This design was run with modified .lib files in place of the original ASAP7 PDK's. Gate delays, capacitances and power were changed (see the excerpt below), so these are not the results of the original ASAP7. The PDK's .lef, .gds and wire RC files are unchanged.

--- src/rtl/mt_sequencer_pkg.sv ---
// Shared timing-vector types and bit positions for the M/T sequencer and execute.
package mt_sequencer_pkg;

    localparam int SEQ_W = 6;

    typedef logic [SEQ_W-1:0] m_vec_t;
    typedef logic [SEQ_W-1:0] t_vec_t;

    localparam m_vec_t M_RESET = 6'b000001;
    localparam t_vec_t T_RESET = 6'b000001;

    localparam int M1_IDX = 0;
    localparam int M2_IDX = 1;
    localparam int M3_IDX = 2;
    localparam int M4_IDX = 3;
    localparam int M5_IDX = 4;
    localparam int M6_IDX = 5;

    localparam int T1_IDX = 0;
    localparam int T2_IDX = 1;
    localparam int T3_IDX = 2;
    localparam int T4_IDX = 3;
    localparam int T5_IDX = 4;
    localparam int T6_IDX = 5;

endpackage

--- src/rtl/mt_sequencer_onehot_rotate6.sv ---
// Six-bit one-hot rotating register; load returns to bit 0 and beats shift.
module onehot_rotate6
    import mt_sequencer_pkg::*;
(
    input  logic             clk,
    input  logic             rst,
    input  logic             load,
    input  logic             shift,
    output logic [SEQ_W-1:0] q,
    output logic             wrap
);

    always_ff @(posedge clk or posedge rst) begin
        if (rst)
            q <= 6'b000001;
        else if (load)
            q <= 6'b000001;
        else if (shift)
            q <= {q[SEQ_W-2:0], q[SEQ_W-1]};
    end

    // A shift from the top bit rolls back to bit 0.
    assign wrap = q[SEQ_W-1];

endmodule

--- src/rtl/mt_sequencer.sv ---
// Machine-cycle / T-state timing generator with WAIT stretching and bus-request parking.
module mt_sequencer
    import mt_sequencer_pkg::*;
(
    input  logic clk,
    input  logic reset,
    input  logic nextM,
    input  logic setM1,
    input  logic hold_wait,
    input  logic hold_busrq,
    output logic M1,
    output logic M2,
    output logic M3,
    output logic M4,
    output logic M5,
    output logic M6,
    output logic T1,
    output logic T2,
    output logic T3,
    output logic T4,
    output logic T5,
    output logic T6,
    output logic timings_en,
    output logic busack,
    output logic seq_err
);

    m_vec_t m_q;
    t_vec_t t_q;
    logic   m_wrap, t_wrap;
    logic   busack_q, seq_err_q;
    logic   req, wait_frz, bus_entry, adv;
    logic   m_load, m_shift, t_load, t_shift;
    logic   seq_err_d, busack_d;

    assign req       = nextM | setM1;
    assign wait_frz  = t_q[T2_IDX] & hold_wait & ~busack_q;
    assign bus_entry = ~busack_q & req & hold_busrq;

    // Bus-hold entry outranks WAIT, so the boundary action still lands.
    assign adv = ~busack_q & (~wait_frz | bus_entry);

    assign m_load  = adv & (setM1 | (nextM & m_wrap));
    assign m_shift = adv & nextM & ~setM1 & ~m_wrap;
    assign t_load  = adv & req;
    assign t_shift = adv & ~req;

    assign seq_err_d = adv & ((nextM & ~setM1 & m_wrap) | (~req & t_wrap));
    assign busack_d  = busack_q ? hold_busrq : bus_entry;

    onehot_rotate6 u_m (
        .clk   (clk),
        .rst   (reset),
        .load  (m_load),
        .shift (m_shift),
        .q     (m_q),
        .wrap  (m_wrap)
    );

    onehot_rotate6 u_t (
        .clk   (clk),
        .rst   (reset),
        .load  (t_load),
        .shift (t_shift),
        .q     (t_q),
        .wrap  (t_wrap)
    );

    always_ff @(posedge clk or posedge reset) begin
        if (reset) begin
            busack_q  <= 1'b0;
            seq_err_q <= 1'b0;
        end else begin
            busack_q  <= busack_d;
            seq_err_q <= seq_err_d;
        end
    end

    assign {M6, M5, M4, M3, M2, M1} = m_q;
    assign {T6, T5, T4, T3, T2, T1} = t_q;
    assign timings_en = ~(busack_q | (t_q[T2_IDX] & hold_wait));
    assign busack     = busack_q;
    assign seq_err    = seq_err_q;

endmodule

--- config.mk ---
export PLATFORM = asap7
export DESIGN_NAME = mt_sequencer
export DESIGN_NICKNAME = d
export VERILOG_FILES = /design/src/rtl/mt_sequencer_pkg.sv /design/src/rtl/mt_sequencer_onehot_rotate6.sv /design/src/rtl/mt_sequencer.sv
export SDC_FILE = /design/constraint.sdc
export NUM_CORES = 1
export LEC_CHECK = 0
export BUFFER_PORTS_ARGS = -buffer_cell BUFx2_ASAP7_75t_R
export CORE_UTILIZATION = 52
export CORNER = WC
export DETAILED_ROUTE_END_ITERATION = 12
export GPL_TIMING_DRIVEN = 1
export PLACE_DENSITY_LB_ADDON = 0.08
export SKIP_CTS_REPAIR_TIMING = 1
export SLEW_MARGIN = 10
export SYNTH_ARGS = -nofsm -noshare
export SYNTH_HDL_FRONTEND = slang
export SYNTH_SLANG_ARGS = --single-unit
export WC_NLDM_LIB_FILES = /design/modified/asap7sc7p5t_AO_RVT_SS_nldm_211120.lib /design/modified/asap7sc7p5t_INVBUF_RVT_SS_nldm_220122.lib /design/modified/asap7sc7p5t_OA_RVT_SS_nldm_211120.lib /design/modified/asap7sc7p5t_SIMPLE_RVT_SS_nldm_211120.lib /design/modified/asap7sc7p5t_SEQ_RVT_SS_nldm_220123.lib
--- constraint.sdc ---
# times in ps, capacitances in fF
create_clock -name clk -period 580 [get_ports clk]
set_input_delay 29 -clock clk [delete_from_list [all_inputs] [get_ports clk]]
set_output_delay 29 -clock clk [all_outputs]
set_load 0.5 [all_outputs]
--- asap7_excerpts/config.mk ---
# Excerpt of asap7/config.mk
# The design's config.mk overrides what is set with ?=.
export DONT_USE_CELLS          = *x1p*_ASAP7* *xp*_ASAP7*
export DONT_USE_CELLS          += SDF* ICG*
export PLACE_DENSITY ?= 0.60
export MIN_ROUTING_LAYER       ?= M2
export MIN_CLK_ROUTING_LAYER   ?= M4
export MAX_ROUTING_LAYER       ?= M7
--- asap7_excerpts/tech.lef ---
# Excerpt of asap7/lef/asap7_tech_1x_201209.lef
LAYER M1
  TYPE ROUTING ;
  DIRECTION VERTICAL ;
  PITCH 0.036 ;
  WIDTH 0.018 ;
END M1
LAYER M2
  TYPE ROUTING ;
  DIRECTION HORIZONTAL ;
  WIDTH 0.018 ;
  PITCH 0.045 0.036 ;
END M2
LAYER M3
  TYPE ROUTING ;
  DIRECTION VERTICAL ;
  PITCH 0.036 ;
  WIDTH 0.018 ;
END M3
LAYER M4
  TYPE ROUTING ;
  DIRECTION HORIZONTAL ;
  PITCH 0.048 ;
  WIDTH 0.024 ;
END M4
LAYER M5
  TYPE ROUTING ;
  DIRECTION VERTICAL ;
  PITCH 0.048 ;
  WIDTH 0.024 ;
END M5
LAYER M6
  TYPE ROUTING ;
  DIRECTION HORIZONTAL ;
  PITCH 0.064 ;
  WIDTH 0.032 ;
END M6
LAYER M7
  TYPE ROUTING ;
  DIRECTION VERTICAL ;
  PITCH 0.064 ;
  WIDTH 0.032 ;
  TYPE ROUTING ;
  DIRECTION VERTICAL ;
END M7
# Excerpt of asap7/lef/asap7sc7p5t_28_R_1x_220121a.lef
SITE asap7sc7p5t
  CLASS CORE ;
  SIZE 0.054 BY 0.270 ;
END asap7sc7p5t
--- asap7_excerpts/setRC.tcl ---
# Excerpt of asap7/setRC.tcl
# kohm/um and fF/um, for estimates until the routed wires are extracted.
set_layer_rc -layer M2 -resistance 4.62311E-02 -capacitance 1.84542E-01
set_layer_rc -layer M3 -resistance 3.63251E-02 -capacitance 1.53955E-01
set_layer_rc -layer M4 -resistance 2.03083E-02 -capacitance 1.89434E-01
set_layer_rc -layer M5 -resistance 1.93005E-02 -capacitance 1.71593E-01
set_layer_rc -layer M6 -resistance 1.18619E-02 -capacitance 1.76146E-01
set_layer_rc -layer M7 -resistance 1.25311E-02 -capacitance 1.47030E-01
set_wire_rc -signal -resistance 3.23151E-02 -capacitance 1.73323E-01
set_wire_rc -clock -resistance 5.13971E-02 -capacitance 1.44549E-01
--- asap7_excerpts/modified/cells.lib ---
/* modified .lib: these are not the original PDK's values */
/* An excerpt, not the whole library; the values are the modified ones that the flow read. Cells:
   for some kinds of gate, the type with the most total area after synthesis of run 1. It also
   covers part of the worst setup path after synthesis of run 1. Some of that path's arcs have their
   delay table, with only the index points near the path's slews and loads. The other tables are
   samples, cut to their first index points. All files have the units and conditions of the first.
   Other cells, attributes and tables are omitted. */
/* /design/modified/asap7sc7p5t_AO_RVT_SS_nldm_211120.lib (modified) */
library (asap7sc7p5t_AO_RVT_SS_nldm_211120) {
  delay_model : table_lookup;
  capacitive_load_unit (1,ff);
  leakage_power_unit : "1pW";
  time_unit : "1ps";
  voltage_unit : "1V";
  nom_voltage : 0.63;
  lu_table_template (delay_template_7x7_x1) {
    variable_1 : input_net_transition;
    variable_2 : total_output_net_capacitance;
  }
  cell (AO31x2_ASAP7_75t_R) {
    area : 0.23328;
    leakage_power () {
      value : 1557.21;
    }
    pin (Y) {
      direction : output;
      function : "(A1 * A2 * A3) + (B)";
      timing () {
        related_pin : "A1";
        timing_sense : positive_unate;
        timing_type : combinational;
        cell_rise (delay_template_7x7_x1) {
          index_1 ("5, 10");
          index_2 ("1.44, 2.88, 5.76");
          values ( \
            "42.9876, 51.3215, 65.8813", \
            "44.869, 53.1973, 67.7604" \
          );
        }
      }
    }
    pin (A1) {
      direction : input;
      capacitance : 0.768638;
    }
    pin (A2) {
      direction : input;
      capacitance : 0.714158;
    }
    pin (A3) {
      direction : input;
      capacitance : 0.707161;
    }
    pin (B) {
      direction : input;
      capacitance : 0.644415;
    }
  }
}
/* /design/modified/asap7sc7p5t_INVBUF_RVT_SS_nldm_220122.lib (modified) */
library (asap7sc7p5t_INVBUF_RVT_SS_nldm_211120) {
  lu_table_template (delay_template_7x7_x1) {
    variable_1 : input_net_transition;
    variable_2 : total_output_net_capacitance;
  }
  cell (BUFx3_ASAP7_75t_R) {
    area : 0.08748;
    leakage_power () {
      value : 1414.42;
    }
    pin (Y) {
      direction : output;
      function : "A";
    }
    pin (A) {
      direction : input;
      capacitance : 0.476043;
    }
  }
  cell (BUFx6f_ASAP7_75t_R) {
    area : 0.1458;
    pin (Y) {
      direction : output;
      function : "A";
      timing () {
        related_pin : "A";
        timing_sense : positive_unate;
        timing_type : combinational;
        cell_rise (delay_template_7x7_x1) {
          index_1 ("20, 40, 80");
          index_2 ("2.88, 5.76, 11.52");
          values ( \
            "33.6565, 38.502, 47.098", \
            "42.1563, 46.971, 55.6908", \
            "54.1325, 59.1981, 68.0418" \
          );
        }
      }
    }
    pin (A) {
      direction : input;
      capacitance : 0.906584;
    }
  }
  cell (INVx1_ASAP7_75t_R) {
    area : 0.04374;
    leakage_power () {
      value : 445.51;
    }
    pin (Y) {
      direction : output;
      function : "!A";
    }
    pin (A) {
      direction : input;
      capacitance : 0.410924;
    }
  }
  cell (INVx6_ASAP7_75t_R) {
    area : 0.11664;
    pin (Y) {
      direction : output;
      function : "!A";
      timing () {
        related_pin : "A";
        timing_sense : negative_unate;
        timing_type : combinational;
        cell_fall (delay_template_7x7_x1) {
          index_1 ("80, 160");
          index_2 ("5.76, 11.52");
          values ( \
            "46.102, 63.224", \
            "62.1901, 86.404" \
          );
        }
      }
    }
    pin (A) {
      direction : input;
      capacitance : 2.29466;
    }
  }
}
/* /design/modified/asap7sc7p5t_OA_RVT_SS_nldm_211120.lib (modified) */
library (asap7sc7p5t_OA_RVT_SS_nldm_211120) {
  lu_table_template (delay_template_7x7_x1) {
    variable_1 : input_net_transition;
    variable_2 : total_output_net_capacitance;
  }
  power_lut_template (power_template_7x7_x1) {
    variable_1 : input_transition_time;
    variable_2 : total_output_net_capacitance;
  }
  cell (OA21x2_ASAP7_75t_R) {
    area : 0.10206;
    pin (Y) {
      direction : output;
      function : "(A1 * B) + (A2 * B)";
      timing () {
        related_pin : "A1";
        timing_sense : positive_unate;
        timing_type : combinational;
        cell_rise (delay_template_7x7_x1) {
          index_1 ("40, 80, 160");
          index_2 ("1.44, 2.88");
          values ( \
            "68.8415, 78.3491", \
            "85.9894, 95.6817", \
            "109.87, 120.012" \
          );
        }
      }
    }
    pin (A1) {
      direction : input;
      capacitance : 0.441184;
    }
    pin (A2) {
      direction : input;
      capacitance : 0.466915;
    }
    pin (B) {
      direction : input;
      capacitance : 0.457183;
    }
  }
  cell (OAI22x1_ASAP7_75t_R) {
    area : 0.1458;
    leakage_power () {
      value : 1276.84;
    }
    pin (Y) {
      direction : output;
      function : "(!A1 * !A2) + (!B1 * !B2)";
      internal_power () {
        related_pin : "B2";
        when : "(!A1 * A2 * !B1)";
        rise_power (power_template_7x7_x1) {
          index_1 ("5, 10, 20");
          index_2 ("0.72, 1.44, 2.88");
          values ( \
            "0.263791, 0.264626, 0.265371", \
            "0.260574, 0.261001, 0.262814", \
            "0.257885, 0.256973, 0.259994" \
          );
        }
      }
    }
    pin (A1) {
      direction : input;
      capacitance : 0.848281;
    }
    pin (A2) {
      direction : input;
      capacitance : 0.967319;
    }
    pin (B1) {
      direction : input;
      capacitance : 0.77415;
    }
    pin (B2) {
      direction : input;
      capacitance : 0.893084;
    }
  }
}
/* /design/modified/asap7sc7p5t_SIMPLE_RVT_SS_nldm_211120.lib (modified) */
library (asap7sc7p5t_SIMPLE_RVT_SS_nldm_211120) {
  lu_table_template (delay_template_7x7_x1) {
    variable_1 : input_net_transition;
    variable_2 : total_output_net_capacitance;
  }
  power_lut_template (power_template_7x7_x1) {
    variable_1 : input_transition_time;
    variable_2 : total_output_net_capacitance;
  }
  cell (AND2x2_ASAP7_75t_R) {
    area : 0.08748;
    leakage_power () {
      value : 1016.31;
    }
    pin (Y) {
      direction : output;
      function : "(A * B)";
    }
    pin (A) {
      direction : input;
      capacitance : 0.362472;
    }
    pin (B) {
      direction : input;
      capacitance : 0.397214;
    }
  }
  cell (AND3x1_ASAP7_75t_R) {
    area : 0.08748;
    pin (Y) {
      direction : output;
      function : "(A * B * C)";
      timing () {
        related_pin : "B";
        timing_sense : positive_unate;
        timing_type : combinational;
        cell_rise (delay_template_7x7_x1) {
          index_1 ("20, 40");
          index_2 ("0.72, 1.44");
          values ( \
            "54.9213, 63.5571", \
            "61.8564, 70.4453" \
          );
        }
      }
    }
    pin (A) {
      direction : input;
      capacitance : 0.444421;
    }
    pin (B) {
      direction : input;
      capacitance : 0.414018;
    }
    pin (C) {
      direction : input;
      capacitance : 0.413378;
    }
  }
  cell (NAND2x1_ASAP7_75t_R) {
    area : 0.08748;
    leakage_power () {
      value : 764.925;
    }
    pin (Y) {
      direction : output;
      function : "(!A) + (!B)";
      internal_power () {
        related_pin : "B";
        rise_power (power_template_7x7_x1) {
          index_1 ("5, 10");
          index_2 ("0.72, 1.44");
          values ( \
            "0.151737, 0.156483", \
            "0.145505, 0.151448" \
          );
        }
      }
    }
    pin (A) {
      direction : input;
      capacitance : 0.961895;
    }
    pin (B) {
      direction : input;
      capacitance : 0.961422;
    }
  }
  cell (NAND2x2_ASAP7_75t_R) {
    area : 0.1458;
    pin (Y) {
      direction : output;
      function : "(!A) + (!B)";
      timing () {
        related_pin : "A";
        timing_sense : negative_unate;
        timing_type : combinational;
        cell_rise (delay_template_7x7_x1) {
          index_1 ("40, 80");
          index_2 ("1.44, 2.88, 5.76");
          values ( \
            "39.8278, 47.9955, 62.2137", \
            "53.5106, 64.7564, 83.0727" \
          );
        }
      }
    }
    pin (A) {
      direction : input;
      capacitance : 1.86287;
    }
    pin (B) {
      direction : input;
      capacitance : 1.98739;
    }
  }
  cell (NOR2x1_ASAP7_75t_R) {
    area : 0.08748;
    leakage_power () {
      value : 608.639;
    }
    pin (Y) {
      direction : output;
      function : "(!A * !B)";
      timing () {
        related_pin : "A";
        timing_sense : negative_unate;
        timing_type : combinational;
        cell_rise (delay_template_7x7_x1) {
          index_1 ("5, 10, 20");
          index_2 ("0.72, 1.44");
          values ( \
            "21.8932, 29.1938", \
            "24.4556, 31.8104", \
            "28.8915, 36.3012" \
          );
        }
      }
    }
    pin (A) {
      direction : input;
      capacitance : 0.723958;
    }
    pin (B) {
      direction : input;
      capacitance : 0.735854;
    }
  }
  cell (OR3x1_ASAP7_75t_R) {
    area : 0.08748;
    leakage_power () {
      value : 588.853;
    }
    pin (Y) {
      direction : output;
      function : "(A) + (B) + (C)";
      timing () {
        related_pin : "A";
        timing_sense : positive_unate;
        timing_type : combinational;
        cell_rise (delay_template_7x7_x1) {
          index_1 ("5, 10, 20");
          index_2 ("0.72, 1.44, 2.88");
          values ( \
            "22.5234, 28.2294, 39.1633", \
            "24.5653, 30.2994, 41.2847", \
            "28.6374, 34.341, 45.2015" \
          );
        }
      }
    }
    pin (A) {
      direction : input;
      capacitance : 0.516228;
    }
    pin (B) {
      direction : input;
      capacitance : 0.480249;
    }
    pin (C) {
      direction : input;
      capacitance : 0.480739;
    }
  }
  cell (TIEHIx1_ASAP7_75t_R) {
    area : 0.04374;
    leakage_power () {
      value : 0.722253;
    }
    pin (H) {
      direction : output;
      function : "1";
    }
  }
}
/* /design/modified/asap7sc7p5t_SEQ_RVT_SS_nldm_220123.lib (modified) */
library (asap7sc7p5t_SEQ_RVT_SS_nldm_220123) {
  lu_table_template (delay_template_7x7) {
    variable_1 : input_net_transition;
    variable_2 : total_output_net_capacitance;
  }
  power_lut_template (passive_power_template_7x1) {
    variable_1 : input_transition_time;
  }
  cell (DFFASRHQNx1_ASAP7_75t_R) {
    area : 0.37908;
    leakage_power () {
      value : 2042.24;
    }
    pin (QN) {
      direction : output;
      function : "IQN";
      timing () {
        related_pin : "CLK";
        timing_sense : non_unate;
        timing_type : rising_edge;
        cell_rise (delay_template_7x7) {
          index_1 ("5, 10, 20");
          index_2 ("1.44, 2.88, 5.76, 11.52");
          values ( \
            "93.5669, 108.667, 133.66, 177.108", \
            "95.6464, 110.742, 135.734, 179.185", \
            "99.8197, 114.918, 139.909, 183.356" \
          );
        }
      }
    }
    pin (CLK) {
      direction : input;
      capacitance : 0.321147;
      internal_power () {
        when : "(!D * !RESETN * !SETN * !QN)";
        rise_power (passive_power_template_7x1) {
          index_1 ("5, 10");
          values ( \
            "0.165569, 0.164343" \
          );
        }
      }
    }
    pin (D) {
      direction : input;
      capacitance : 0.39058;
    }
    pin (RESETN) {
      direction : input;
      capacitance : 0.520979;
    }
    pin (SETN) {
      direction : input;
      capacitance : 0.759543;
    }
    ff (IQN,IQNN) {
      clear : "!SETN";
      clocked_on : "CLK";
      next_state : "!D";
      preset : "!RESETN";
    }
  }
}
# results with the modified .lib
; Word level (Yosys, flattened, before mapping)
; Cells that the tools add are included.
; Widths: inputs -> output; s select.
[totals]
ff_bits = 14
inputBits = 6
wordCells = 38
output_inout_bits = 15
[classes]
bitwise_logic = 27
reduce_logical = 2
n_mux = 5
[op_table]
columns = operator, count
row1 = $mux 6, 4
row2 = $and 1x1->1, 16
row3 = $not 1->1, 6
row4 = $or 1x1->1, 5
row5 = $reduce_bool 2->1, 2
row6 = $mux 1, 1

; Longest topological paths before layout
; Gate-level depths: netlist of run 1.
[depth]
ltp_word = 10
ltp_mapped = 6
mapped_depth_nobuf = 4

; Modules after synthesis
; A second synthesis of run 1 with hierarchy kept.
[unflattened]
hier_cells = 96
hier_area_um2 = 12.583
[modules_own_cells]
columns = mod, area_per_inst_um2, seq_area_each_um2, n_inst, cells_each
row1 = onehot_rotate6, 4.972, 2.274, 2, 35
row2 = mt_sequencer, 2.639, 0.758, 1, 26

; Worst setup path after synthesis of run 1
; OpenSTA, ideal clock, no wires.
[synth_timing]
kind = register -> register
start = register u_t.q[1]
end = register seq_err_q, in the netlist seq_err
t_arrival_ps = 395.6
slack_ps = 146.7
path_buffers = 2
path_stages_with_launch = 7
setup_ps = 37.7
cell_sequence = DFFASRHQNx1 > INVx6 > NAND2x2 > OA21x2 > BUFx6f > AND3x1 > BUFx3
[synth_between]
elab_chain_len = 6
[synth_lines]
columns = item, line_no
row1 = from (decl), mt_sequencer_onehot_rotate6.sv:9  ; output logic [SEQ_W-1:0] q,
row2 = from (signal assigned), mt_sequencer_onehot_rotate6.sv:19  ; q <= {q[SEQ_W-2:0], q[SEQ_W-1]};
row3 = $and 1x1->1 (2 in series), mt_sequencer.sv:37  ; assign wait_frz = t_q[T2_IDX] & hold_wait & ~busack_q;
row4 = $not 1->1, mt_sequencer.sv:41  ; assign adv = ~busack_q & (~wait_frz | bus_entry);
row5 = $or 1x1->1, mt_sequencer.sv:41
row6 = $and 1x1->1, mt_sequencer.sv:41
row7 = $and 1x1->1, mt_sequencer.sv:48  ; assign seq_err_d = adv & ((nextM & ~setM1 & m_wrap) | (~req & t_wrap));
row8 = via seq_err_d, mt_sequencer.sv:34  ; logic seq_err_d, busack_d;
row9 = to (signal assigned), mt_sequencer.sv:75  ; seq_err_q <= seq_err_d;
row10 = to (decl), mt_sequencer.sv:31  ; logic busack_q, seq_err_q;
; The timed path passes the listed nets, and every way through them passes these cells.
; A chain may end at the register's enable or synchronous reset.

; Worst setup path in the final report of run 1
[layout_timing]
start = register u_t.q[1]
end = register u_t.q[0]
[layout_between]
elab_chain_len = 7
elab_cells_between_ends = 9
classes_between = mux: 1 / bitwise: 7 / reduce/logical: 1
[layout_lines]
columns = item, line_no
row1 = $and 1x1->1 (*) (2 in series), mt_sequencer.sv:37
row2 = $not 1->1 (*), mt_sequencer.sv:41
row3 = $or 1x1->1 (*), mt_sequencer.sv:41
row4 = $and 1x1->1 (*), mt_sequencer.sv:41
row5 = $and 1x1->1 (on tied branches), "mt_sequencer.sv:45, mt_sequencer.sv:46"
row6 = $mux 6 / $reduce_bool 2->1 (equally long branches), --
; Mark *: on every way between the ends. The rest lies on a longest branch, timed or not.

; The excerpt's cells in the synthesized netlist of run 1
[synth_cell_usage]
columns = cell, count, total_area_um2
row1 = DFFASRHQNx1, 14, 5.307
row2 = NAND2x1, 10, 0.875
row3 = OAI22x1, 5, 0.729
row4 = INVx1, 15, 0.656
row5 = OR3x1, 5, 0.437
row6 = BUFx3, 4, 0.350
row7 = AO31x2, 1, 0.233
row8 = NOR2x1, 2, 0.175
row9 = BUFx6f, 1, 0.146
row10 = NAND2x2, 1, 0.146
row11 = INVx6, 1, 0.117
row12 = OA21x2, 1, 0.102
row13 = AND2x2, 1, 0.087
row14 = AND3x1, 1, 0.087
row15 = TIEHIx1, 1, 0.044
row16 = types not in the excerpt (8), 9, 1.050
row17 = total, 72, 10.541

; Worst setup path after synthesis of run 1, arc by arc
; OpenSTA, ideal clock, no wires.
[synth_launch]
kind = register -> register
launch_clk_at_ps = 0.0
[synth_path_arcs]
columns = cell, arc, edges, input_transition_ps, load_cap_fF, cell_delay_ps
row1 = DFFASRHQNx1, CLK->QN, rise->rise, 0.0, 4.03, 116.6
row2 = INVx6, A->Y, rise->fall, 86.9, 3.07, 39.2
row3 = NAND2x2, A->Y, fall->rise, 42.8, 2.05, 44.4
row4 = OA21x2, A1->Y, rise->rise, 47.4, 0.91, 68.5
row5 = BUFx6f, A->Y, rise->rise, 26.9, 4.98, 40.1
row6 = AND3x1, B->Y, rise->rise, 23.7, 0.48, 53.3
row7 = BUFx3, A->Y, rise->rise, 24.9, 0.39, 33.6
[synth_path_end]
t_arrival_ps = 395.6
required_ps = 542.3
slack_ps = 146.7

# results with the modified .lib
==> results of run 1 <==
layer usage:
layer  vias up  track usage  part of all wire
M1         276            -                 -
M2         358        0.114              0.38
M3          46       0.0897              0.44
M4          12       0.0310              0.13
M5           0       0.0287             0.043
M6           0            0                 0
M7           -            0                 0
synthesized netlist by cell type:
| master | n | area [um2] |
|---|---|---|
| OAI22x1 | 5 | 0.729 |
| TIEHIx1 | 1 | 0.0437 |
| OA22x2 | 1 | 0.146 |
| BUFx3 | 4 | 0.350 |
| NOR2x2 | 1 | 0.146 |
| AND2x2 | 1 | 0.0875 |
| NAND3x1 | 1 | 0.160 |
| DFFASRHQNx1 | 14 | 5.31 |
| NOR2x1 | 2 | 0.175 |
| AO21x1 | 2 | 0.175 |
| AOI21x1 | 1 | 0.117 |
| AO22x1 | 1 | 0.131 |
| OA21x2 | 1 | 0.102 |
| NAND2x1 | 10 | 0.875 |
| OR3x1 | 5 | 0.437 |
| AND3x1 | 1 | 0.0875 |
| INVx6 | 1 | 0.117 |
| OAI21x1 | 1 | 0.117 |
| NAND2x2 | 1 | 0.146 |
| BUFx6f | 1 | 0.146 |
| INVx1 | 15 | 0.656 |
| AO31x2 | 1 | 0.233 |
| INVx2 | 1 | 0.0583 |
final timing paths:
path | to | depth (start not counted) | slack, ps | startpoint
worst max-delay path | u_t.q[0] | 4 | 147 | u_t.q[1]
worst min-delay path | busack | 3 | 17 | setM1
worst max register to register | u_t.q[0] | 4 | 147 | u_t.q[1]
worst min register to register | u_t.q[1] | 1 | 104 | u_t.q[0]
max in group asynchronous | u_t.q[0] | 4 | 415 | reset
min in group asynchronous | u_m.q[4] | 3 | 20 | reset
power groups by stage:
stage | combinational [mW] | clock [mW] | sequential [mW]
final | 0.00854 | 0.0124 | 0.0141
after global routing | 0.00920 | 0.0133 | 0.0142
after CTS | 0.00854 | 0.0126 | 0.0141
after detailed placement | 0.00851 | 0 | 0.0145
after global placement | 0.00840 | 0 | 0.0145
after floorplan | 0.00669 | 0 | 0.0142
sequential cells by signal (all words and copies together), names as in the netlist:
name     flops
seq_err      1
u_m.q        6
u_t.q        6
busack       1
cell families after synthesis:
kind of cell,count (synthesis)
and+or+nand+nor,22
AOI/OAI and AO/OA,13
DFF,14
buffers and inverters,22
other,1
metrics by stage:
stage / cell area (um2) / total power, mW / hold WS (ps)
finish: 13.6 / 0.0351 / 16.5
floorplan: 11.1 / 0.0208 / 45.0
CTS: 13.5 / 0.0352 / -14.5
global route: 13.6 / 0.0367 / 14.2
detailed placement: 13.1 / 0.0230 / 82.9
global placement: 13.1 / 0.0229 / 80.8
layout make-up:
class / instances / area [um2]
Sequential cell: 14 / 5.31
Tap cell: 32 / 0.933
Inverter: 17 / 0.831
Multi-Input combinational cell: 35 / 3.86
Fill cell: 108 / 5.50
Tie cell: 14 / 0.612
Clock buffer: 4 / 0.394
Timing Repair Buffer: 23 / 1.69
layout by cell type, fill, tap and decap left out:
master	count
AOI21x1	1
TIEHIx1	14
INVx2	1
NAND2x1	10
OAI21x1	1
DFFASRHQNx1	14
OA22x2	1
NAND2x2	1
AO21x1	2
AND2x2	1
NOR2x1	2
BUFx8	1
BUFx2	25
INVx1	15
AO31x2	1
AND3x1	1
BUFx3	1
OAI22x1	5
NAND3x1	1
NOR2x2	1
OR3x1	5
OA21x2	1
AO22x1	1
INVx6	1
worst min-delay path: stages:
cell,delay (ps)
BUFx2,38
NOR2x2,33
AOI21x1,24
==> impl_metrics.json, run 1 <==
{
  "setup_violations": 0,
  "die_w_um": 6.50,
  "numClockSinks": 14,
  "endpoint_kind": "flip-flop",
  "fin_cells": 139,
  "clock_latency_ps": 77,
  "fin_tns_setup_ps": 0,
  "post-place-cells": 133,
  "drive_gt1_frac": 0.327,
  "globalplace.congestion": 0.497,
  "grt_max_degree": 12,
  "ctsHtreeMaxLevel": 1,
  "rsz0062_at_grt": "false",
  "hold_viol_final": 0,
  "netlist_area_um2": 10.5,
  "preCtsSetupSlack_ps": 143,
  "wl_m3_um": 72,
  "cap_violations": 0,
  "finish.utilization": 0.713,
  "numCtsBuffers": 3,
  "grt_pass1_vias": 665,
  "clk_path_buf_depth": 2,
  "p_leak_nw": 69.8,
  "synth_fa_ha_area_frac": 0,
  "power_frac_seq": 0.403,
  "pin_count": 21,
  "p_sw_mw": 0.0119,
  "dieArea_um2": 42.3,
  "grtUsageTotal": 0.0527,
  "vias": 692,
  "routedWlPerCell_um": 1.18,
  "hp-class": "in2reg",
  "path_clk_slew_ps": 42,
  "die_y_um": 6.50,
  "cp_slowest_cell": "DFFASRHQNx1",
  "yosys.area_share.simple": 0.201,
  "synth-xor-area-share": 0,
  "m2Wirelength_um": 62,
  "cp_data_arrival_time_ps": 484,
  "drtPass1Iterations": 2,
  "path_cells": "INVx6 -> NAND2x2 -> NAND3x1 -> OA22x2",
  "crit_type": "reg2reg",
  "syn_inst": 72,
  "grt_pass1_wl_um": 279,
  "synth_seq_area_share": 0.503,
  "port_buffers": 20,
  "dpl.hpwl_um": 132,
  "path_max_fanout": 6,
  "drt_iter0_markers": 19,
  "diodes": 0,
  "start_kind": "flip-flop",
  "synth_cell_types": 23,
  "rows": 16,
  "route.m4.wl_um": 22,
  "p_per_area_mw_per_mm2": 2570,
  "slowest_delay_ps": 141,
  "postRouteAntennaNets": 0,
  "syn_area_per_cell_um2": 0.146,
  "coreArea_um2": 19.1,
  "ys_warn_count": 1,
  "fin_crit_sh": 0.747,
  "cts_root_buffer": "BUFx2",
  "drcViolationCount": 0,
  "cp.required_ps": 630,
  "status": "complete, no violations",
  "relSlewSlack": 0.519,
  "synth_comb_area_leader": "simple AND/OR/NAND/NOR gates",
  "fin_ws_ps": 147,
  "finalWirelength_um": 164,
  "viasPerCell": 4.98,
  "vdd_ir_drop_max_v": 0.000869,
  "final_nets": 114,
  "fmax_mhz": 2310,
  "start_util": 0.551,
  "p_comb_frac": 0.244,
  "swShare": 0.339,
  "cts_tree": "done",
  "synth-compound-area-share": 0.166,
  "min_period_ps": 433,
  "intPower_mw": 0.0231,
  "critPathBufInv": 1,
  "crit_family": "flip-flops",
  "synthToLayoutAreaGrowth_pct": 29.3,
  "clock_power_share": 0.353,
  "globalRoute.totalOverflow": 0,
  "worstMarginPinSlew_ps": 154,
  "fin_skew_ps": 4.69,
  "slew_violations": 0,
  "synth_seq_cells": 14
}
No activity file was read; power rests on OpenSTA's default activity.
==> run 2, diff against run 1 <==
--- a/config.mk
+++ b/config.mk
@@ -5,8 +5,9 @@
 export SDC_FILE = /design/constraint.sdc
 export NUM_CORES = 1
 export LEC_CHECK = 0
+export ABC_AREA = 1
 export BUFFER_PORTS_ARGS = -buffer_cell BUFx2_ASAP7_75t_R
-export CORE_UTILIZATION = 52
+export CORE_UTILIZATION = 48
 export CORNER = WC
 export DETAILED_ROUTE_END_ITERATION = 12
 export GPL_TIMING_DRIVEN = 1
==> constraint.sdc (replaced) <==
# times in ps, capacitances in fF
create_clock -name clk -period 390 [get_ports clk]
set_input_delay 19.5 -clock clk [delete_from_list [all_inputs] [get_ports clk]]
set_output_delay 19.5 -clock clk [all_outputs]
set_load 0.5 [all_outputs]
# results with the modified .lib
==> impl_metrics.json, run 2 <==
{
  "synth_commonest_cells": "16 x INVx1, 14 x DFFASRHQNx1, 13 x NOR2x1",
  "setup_violations": 13,
  "status": "complete, but fails checks",
  "route.m4.wl_um": 21,
  "endpoint_kind": "output port",
  "yosysMostFrequentCell": "INVx1",
  "final_cell_mix": "24 x BUFx2, 16 x INVx1, 14 x DFFASRHQNx1, 14 x TIEHIx1, 12 x NOR2x1",
  "endpoint": "timings_en",
  "postRouteAntennaNets": 0,
  "synth_top_area_share": 0.426,
  "wl_m3_um": 116,
  "rows": 18,
  "numCtsBuffers": 3,
  "fin_ws_ps": -42.5,
  "netlist_area_um2": 12.5,
  "drcViolationCount": 0,
  "placed_area_um2": 16.1,
  "regToRegEndpoint": "u_m.q[1]",
  "grt_pass1_wl_um": 385,
  "m2Wirelength_um": 86,
  "drt_iter0_markers": 13,
  "fmax_mhz": 2310,
  "path_clk_slew_ps": 45,
  "reg2reg_depth": 6,
  "grt_pass1_vias": 905,
  "hp-class": "in2async",
  "p_per_area_mw_per_mm2": 4220,
  "cts_root_buffer": "BUFx2",
  "syn_inst": 90,
  "rsz0062_at_grt": "true",
  "final_common_cell": "BUFx2",
  "diodes": 0,
  "async_flop_share": 1.00,
  "grtUsageTotal": 0.0606,
  "dieArea_um2": 50.4,
  "preCtsSetupSlack_ps": -45.9,
  "synth_largest_area_cell": "DFFASRHQNx1",
  "grt_max_degree": 9,
  "worstMarginPinSlew_ps": 173,
  "cts_tree": "done",
  "cp_data_arrival_time_ps": 413,
  "reg_top3": "u_m.q: 6 flops, u_t.q: 6 flops",
  "port_buffers": 20,
  "slew_violations": 0,
  "viasPerCell": 5.24,
  "dpl.hpwl_um": 187,
  "vias": 912,
  "drive_gt1_frac": 0.384,
  "min_period_ps": 432,
  "synth_seq_cells": 14,
  "synth_cell_types": 18,
  "die_w_um": 7.10,
  "start_kind": "flip-flop",
  "fillers": 128,
  "highest_layer": "M5",
  "multiInputGateArea_um2": 5.85,
  "vdd_ir_drop_max_v": 0.00233,
  "path_max_fanout": 8,
  "die_y_um": 7.10,
  "syn_area_per_cell_um2": 0.139,
  "cp.required_ps": 371,
  "drtPass1Iterations": 2,
  "start_util": 0.511,
  "ctsHtreeMaxLevel": 1,
  "hold_viol_final": 0,
  "numClockSinks": 14,
  "synth_seq_area_share": 0.426,
  "final_nets": 145,
  "crit_type": "reg2out",
  "fin_area_um2": 17.1,
  "fin_tns_setup_ps": -397,
  "synthToLayoutAreaGrowth_pct": 37.3,
  "fin_crit_sh": 1.11,
  "routedWlPerCell_um": 1.36,
  "globalRoute.totalOverflow": 0,
  "coreArea_um2": 24.4,
  "synth_ff_type": "DFFASRHQNx1",
  "globalplace.congestion": 0.481,
  "cp-startpoint": "busack",
  "synthTopCellsByArea": "DFFASRHQNx1 43%, NOR2x1 9.1%, NOR2x2 8.2%",
  "finalPower_mw": 0.0722,
  "clk_path_buf_depth": 2,
  "violations": "negative setup slack",
  "seqCellArea_um2": 5.31,
  "clock_latency_ps": 77,
  "r2r-start": "busack",
  "finalWirelength_um": 236,
  "cap_violations": 0,
  "p_leak_nw": 88.1,
  "ff2ff_setup_slack_ps": -42,
  "pin_count": 21,
  "fin_skew_ps": 4.65,
  "ys_warn_count": 1,
  "relSlewSlack": 0.460
}
==> run 2: cell types whose count changed after synthesis, sizes merged, moves of 5 or more <==
cell,delta
OAI22,-5
NAND2,-5
OR3,+5
NOR3,+5
NOR2,+17
==> run 2: worst min path at each step <==
stage / cells past startpoint / endpoint / startpoint
after floorplan: 1 / busack / hold_busrq
after global placement: 2 / u_m.q[1] / reset
after detailed placement: 2 / u_m.q[2] / reset
after CTS: 2 / u_m.q[2] / reset
after global routing: 3 / u_m.q[3] / reset
final: 3 / u_m.q[2] / reset
==> run 2: area by class of cell <==
cell class | instances | share of cell area
Inverter | 20 | 0.0639
Tap cell | 36 | 0.0613
Multi-Input combinational cell | 53 | 0.342
Sequential cell | 14 | 0.310
Tie cell | 14 | 0.0358
Clock buffer | 4 | 0.0230
Timing Repair Buffer | 33 | 0.164
==> run 2: critical path, stage by stage (launching register included) <==
cell and delay (ps):
DFFASRHQNx1 111, BUFx6f 53, INVx8 22, AOI21x1 27, BUFx3 47, BUFx6f 41
BUFx6f 36
==> run 2: metal layers <==
layer / global-route usage / vias up
M4: 0.0225 / 16
M7: 0 / -
M2: 0.129 / 485
M6: 0 / 0
M1: - / 356
M3: 0.123 / 55
M5: 0.0222 / 0
==> run 2: where the power goes <==
part,internal [mW],switching [mW],leakage (nW),total [mW]
registers,0.0227,0.00277,15.8,0.0255
clock network,0.00975,0.00901,3.06,0.0188
logic,0.0133,0.0146,69.3,0.0279
==> run 2: cells by family (layout without fill, tap and decap cells) <==
kind of cell	count (synthesis)	after routing	synth area share
and+or+nand+nor	42	42	0.357
buffers and inverters	22	57	0.111
DFF	14	14	0.426
AOI/OAI and AO/OA	11	11	0.103
other	1	14	0.00351
==> run 2: stage by stage <==
stage / utilization / cells / hold WS (ps)
after detailed placement: 0.658 / 165 / 80.2
after CTS: 0.674 / 169 / -15.9
after floorplan: - / 103 / 33.5
final: 0.701 / 174 / 15.4
after global placement: 0.658 / 165 / 76.4
after global routing: 0.701 / 174 / 24.4
==> run 3, diff against run 2 <==
--- a/config.mk
+++ b/config.mk
@@ -7,14 +7,16 @@
 export LEC_CHECK = 0
 export ABC_AREA = 1
 export BUFFER_PORTS_ARGS = -buffer_cell BUFx2_ASAP7_75t_R
-export CORE_UTILIZATION = 48
+export CORE_UTILIZATION = 49
 export CORNER = WC
 export DETAILED_ROUTE_END_ITERATION = 12
 export GPL_TIMING_DRIVEN = 1
+export HOLD_SLACK_MARGIN = 6.0
 export PLACE_DENSITY_LB_ADDON = 0.08
-export SKIP_CTS_REPAIR_TIMING = 1
 export SLEW_MARGIN = 10
 export SYNTH_ARGS = -nofsm -noshare
 export SYNTH_HDL_FRONTEND = slang
+export SYNTH_HIERARCHICAL = 1
+export SYNTH_MINIMUM_KEEP_SIZE = 0
 export SYNTH_SLANG_ARGS = --single-unit
 export WC_NLDM_LIB_FILES = /design/modified/asap7sc7p5t_AO_RVT_SS_nldm_211120.lib /design/modified/asap7sc7p5t_INVBUF_RVT_SS_nldm_220122.lib /design/modified/asap7sc7p5t_OA_RVT_SS_nldm_211120.lib /design/modified/asap7sc7p5t_SIMPLE_RVT_SS_nldm_211120.lib /design/modified/asap7sc7p5t_SEQ_RVT_SS_nldm_220123.lib
# results with the modified .lib
==> impl_metrics.json, run 3 <==
{
  "synth_ff_type": "DFFASRHQNx1",
  "synth_seq_area_share": 0.388,
  "port_buffers": 20,
  "setup_violations": 13,
  "grt_pass1_vias": 939,
  "preCtsSetupSlack_ps": -138,
  "numClockSinks": 14,
  "crit_type": "reg2reg",
  "fin_ws_ps": -134,
  "routedWlPerCell_um": 1.17,
  "syn_inst": 104,
  "cp.required_ps": 436,
  "slowest_delay_ps": 122,
  "endpoint_kind": "flip-flop",
  "synth_commonest_cells": "20 x INVx1, 14 x DFFASRHQNx1, 14 x NOR2x1",
  "clock_latency_ps": 78,
  "dieArea_um2": 53.0,
  "relSlewSlack": 0.610,
  "cts_tree": "done",
  "viasPerCell": 4.84,
  "cap_violations": 0,
  "synth_top_area_share": 0.388,
  "cp_data_arrival_time_ps": 570,
  "yosysMostFrequentCell": "INVx1",
  "clk_path_buf_depth": 2,
  "globalplace.congestion": 0.470,
  "min_period_ps": 524,
  "cts_root_buffer": "BUFx2",
  "ctsHtreeMaxLevel": 1,
  "path_cells": "BUFx3 -> INVx4 -> AOI21x1 -> NOR2x2 -> NOR2x1 -> BUFx6f -> NOR2x2 -> NAND2x1 -> NAND2x2",
  "fin_crit_sh": 1.34,
  "coreArea_um2": 26.9,
  "synthToLayoutAreaGrowth_pct": 33.9,
  "fin_cells": 190,
  "start_util": 0.508,
  "worstMarginPinSlew_ps": 125,
  "netlist_area_um2": 13.7,
  "hp-class": "in2async",
  "drive_gt1_frac": 0.474,
  "async_flop_share": 1.00,
  "drtPass1Iterations": 2,
  "fin_area_um2": 18.3,
  "vdd_ir_drop_max_v": 0.00196,
  "p_per_area_mw_per_mm2": 3450,
  "synthTopCellsByArea": "DFFASRHQNx1 39%, AOI21x1 10%, NOR2x1 9.0%",
  "crit_family": "simple AND/OR/NAND/NOR gates",
  "grtUsageTotal": 0.0584,
  "cp_slowest_cell": "DFFASRHQNx1",
  "numCtsBuffers": 3,
  "violations": "negative setup slack",
  "reg_top3": "u_m/q: 6 flops, u_t/q: 6 flops",
  "syn_area_per_cell_um2": 0.131,
  "die_y_um": 7.28,
  "rsz0062_at_grt": "true",
  "synth_cell_types": 16,
  "die_w_um": 7.28,
  "placed_area_um2": 16.9,
  "drcViolationCount": 0,
  "path_max_fanout": 7,
  "ys_warn_count": 34,
  "finalWirelength_um": 223,
  "cpMostUsedCell": "NOR2x2",
  "dpl.hpwl_um": 187,
  "drt_iter0_markers": 2,
  "post-place-cells": 181,
  "globalRoute.totalOverflow": 0,
  "p_leak_nw": 116,
  "postRouteAntennaNets": 0,
  "critPathBufInv": 3,
  "synth_largest_area_cell": "DFFASRHQNx1",
  "grt_pass1_wl_um": 385,
  "final_nets": 159,
  "rows": 19,
  "diodes": 0,
  "finalPower_mw": 0.0632,
  "start_kind": "flip-flop",
  "final_common_cell": "BUFx2",
  "hold_viol_final": 0,
  "path_clk_slew_ps": 47,
  "grt_max_degree": 9,
  "fmax_mhz": 1910,
  "pin_count": 21,
  "slew_violations": 0,
  "fin_skew_ps": 6.83,
  "vias": 920,
  "status": "complete, but fails checks",
  "synth_seq_cells": 14,
  "final_cell_mix": "25 x BUFx2, 16 x INVx1, 14 x DFFASRHQNx1, 14 x TIEHIx1, 13 x BUFx3"
}
[run 3: cells by family (layout without fill, tap and decap cells)]
kind of cell	count (synthesis)	after routing	synth area share
compound gates	15	15	0.128
buf+inv	33	70	0.186
flops	14	14	0.388
other cells	3	14	0.00961
simple gates	39	39	0.288
[run 3: per-layer routing]
metal	vias to the layer above	global-route usage	wire length [um]
M7	-	0	0
M6	0	0	0
M5	0	0.0316	16
M4	19	0.0195	14
M3	33	0.131	123
M2	495	0.102	68
M1	373	-	-
[run 3: worst min-delay path: cells and delay by family]
family   cells  cell delay (ps)
buf+inv      3              130
[run 3: repair_timing]
item | 4_1_cts | 5_1_grt
endpoints found under the hold margin | 15 | 0
hold buffers | 3 | 0
setup endpoints to repair | 12 | 14
cloned | 0 | 0
pin swaps | 1 | 8
setup buffers | 1 | 1
resized for setup | 9 | 5
[run 3: where the power goes]
| part | total (mW) | internal (mW) | switching, mW |
|---|---|---|---|
| clock network | 0.0188 | 0.00974 | 0.00910 |
| logic | 0.0223 | 0.0102 | 0.0120 |
| registers | 0.0220 | 0.0198 | 0.00225 |
[run 3: layout make-up]
type | instances | area (um2)
timing repair buffer | 39 | 3.32
inverter | 27 | 1.40
tap | 38 | 1.11
clock buffer | 4 | 0.394
multi-input combinational | 54 | 6.15
tie | 14 | 0.612
sequential | 14 | 5.31
fill | 163 | 8.57
[run 3: final timing paths]
kind / startpoint / to / slack [ps] / cells after the start
max reg2reg: busack / u_t/q[4] / -134 / 9
min in group clk: hold_busrq / busack / 29 / 4
max: busack / u_t/q[4] / -134 / 9
min reg2reg: u_m/q[0] / u_m/q[0] / 109 / 1
max in group asynchronous: reset / u_m/q[0] / 301 / 3
min: reset / u_m/q[1] / 9 / 3
[run 3: metrics by stage]
| stage | TNS (ps) | utilization | hold slack, ps |
|---|---|---|---|
| floorplan | -1192 | - | -0.218 |
| global placement | -1260 | 0.629 | 42.7 |
| detailed placement | -1377 | 0.629 | 44.4 |
| CTS | -1381 | 0.668 | 6.77 |
| global route | -1630 | 0.681 | 8.96 |
| finish | -1385 | 0.681 | 8.85 |
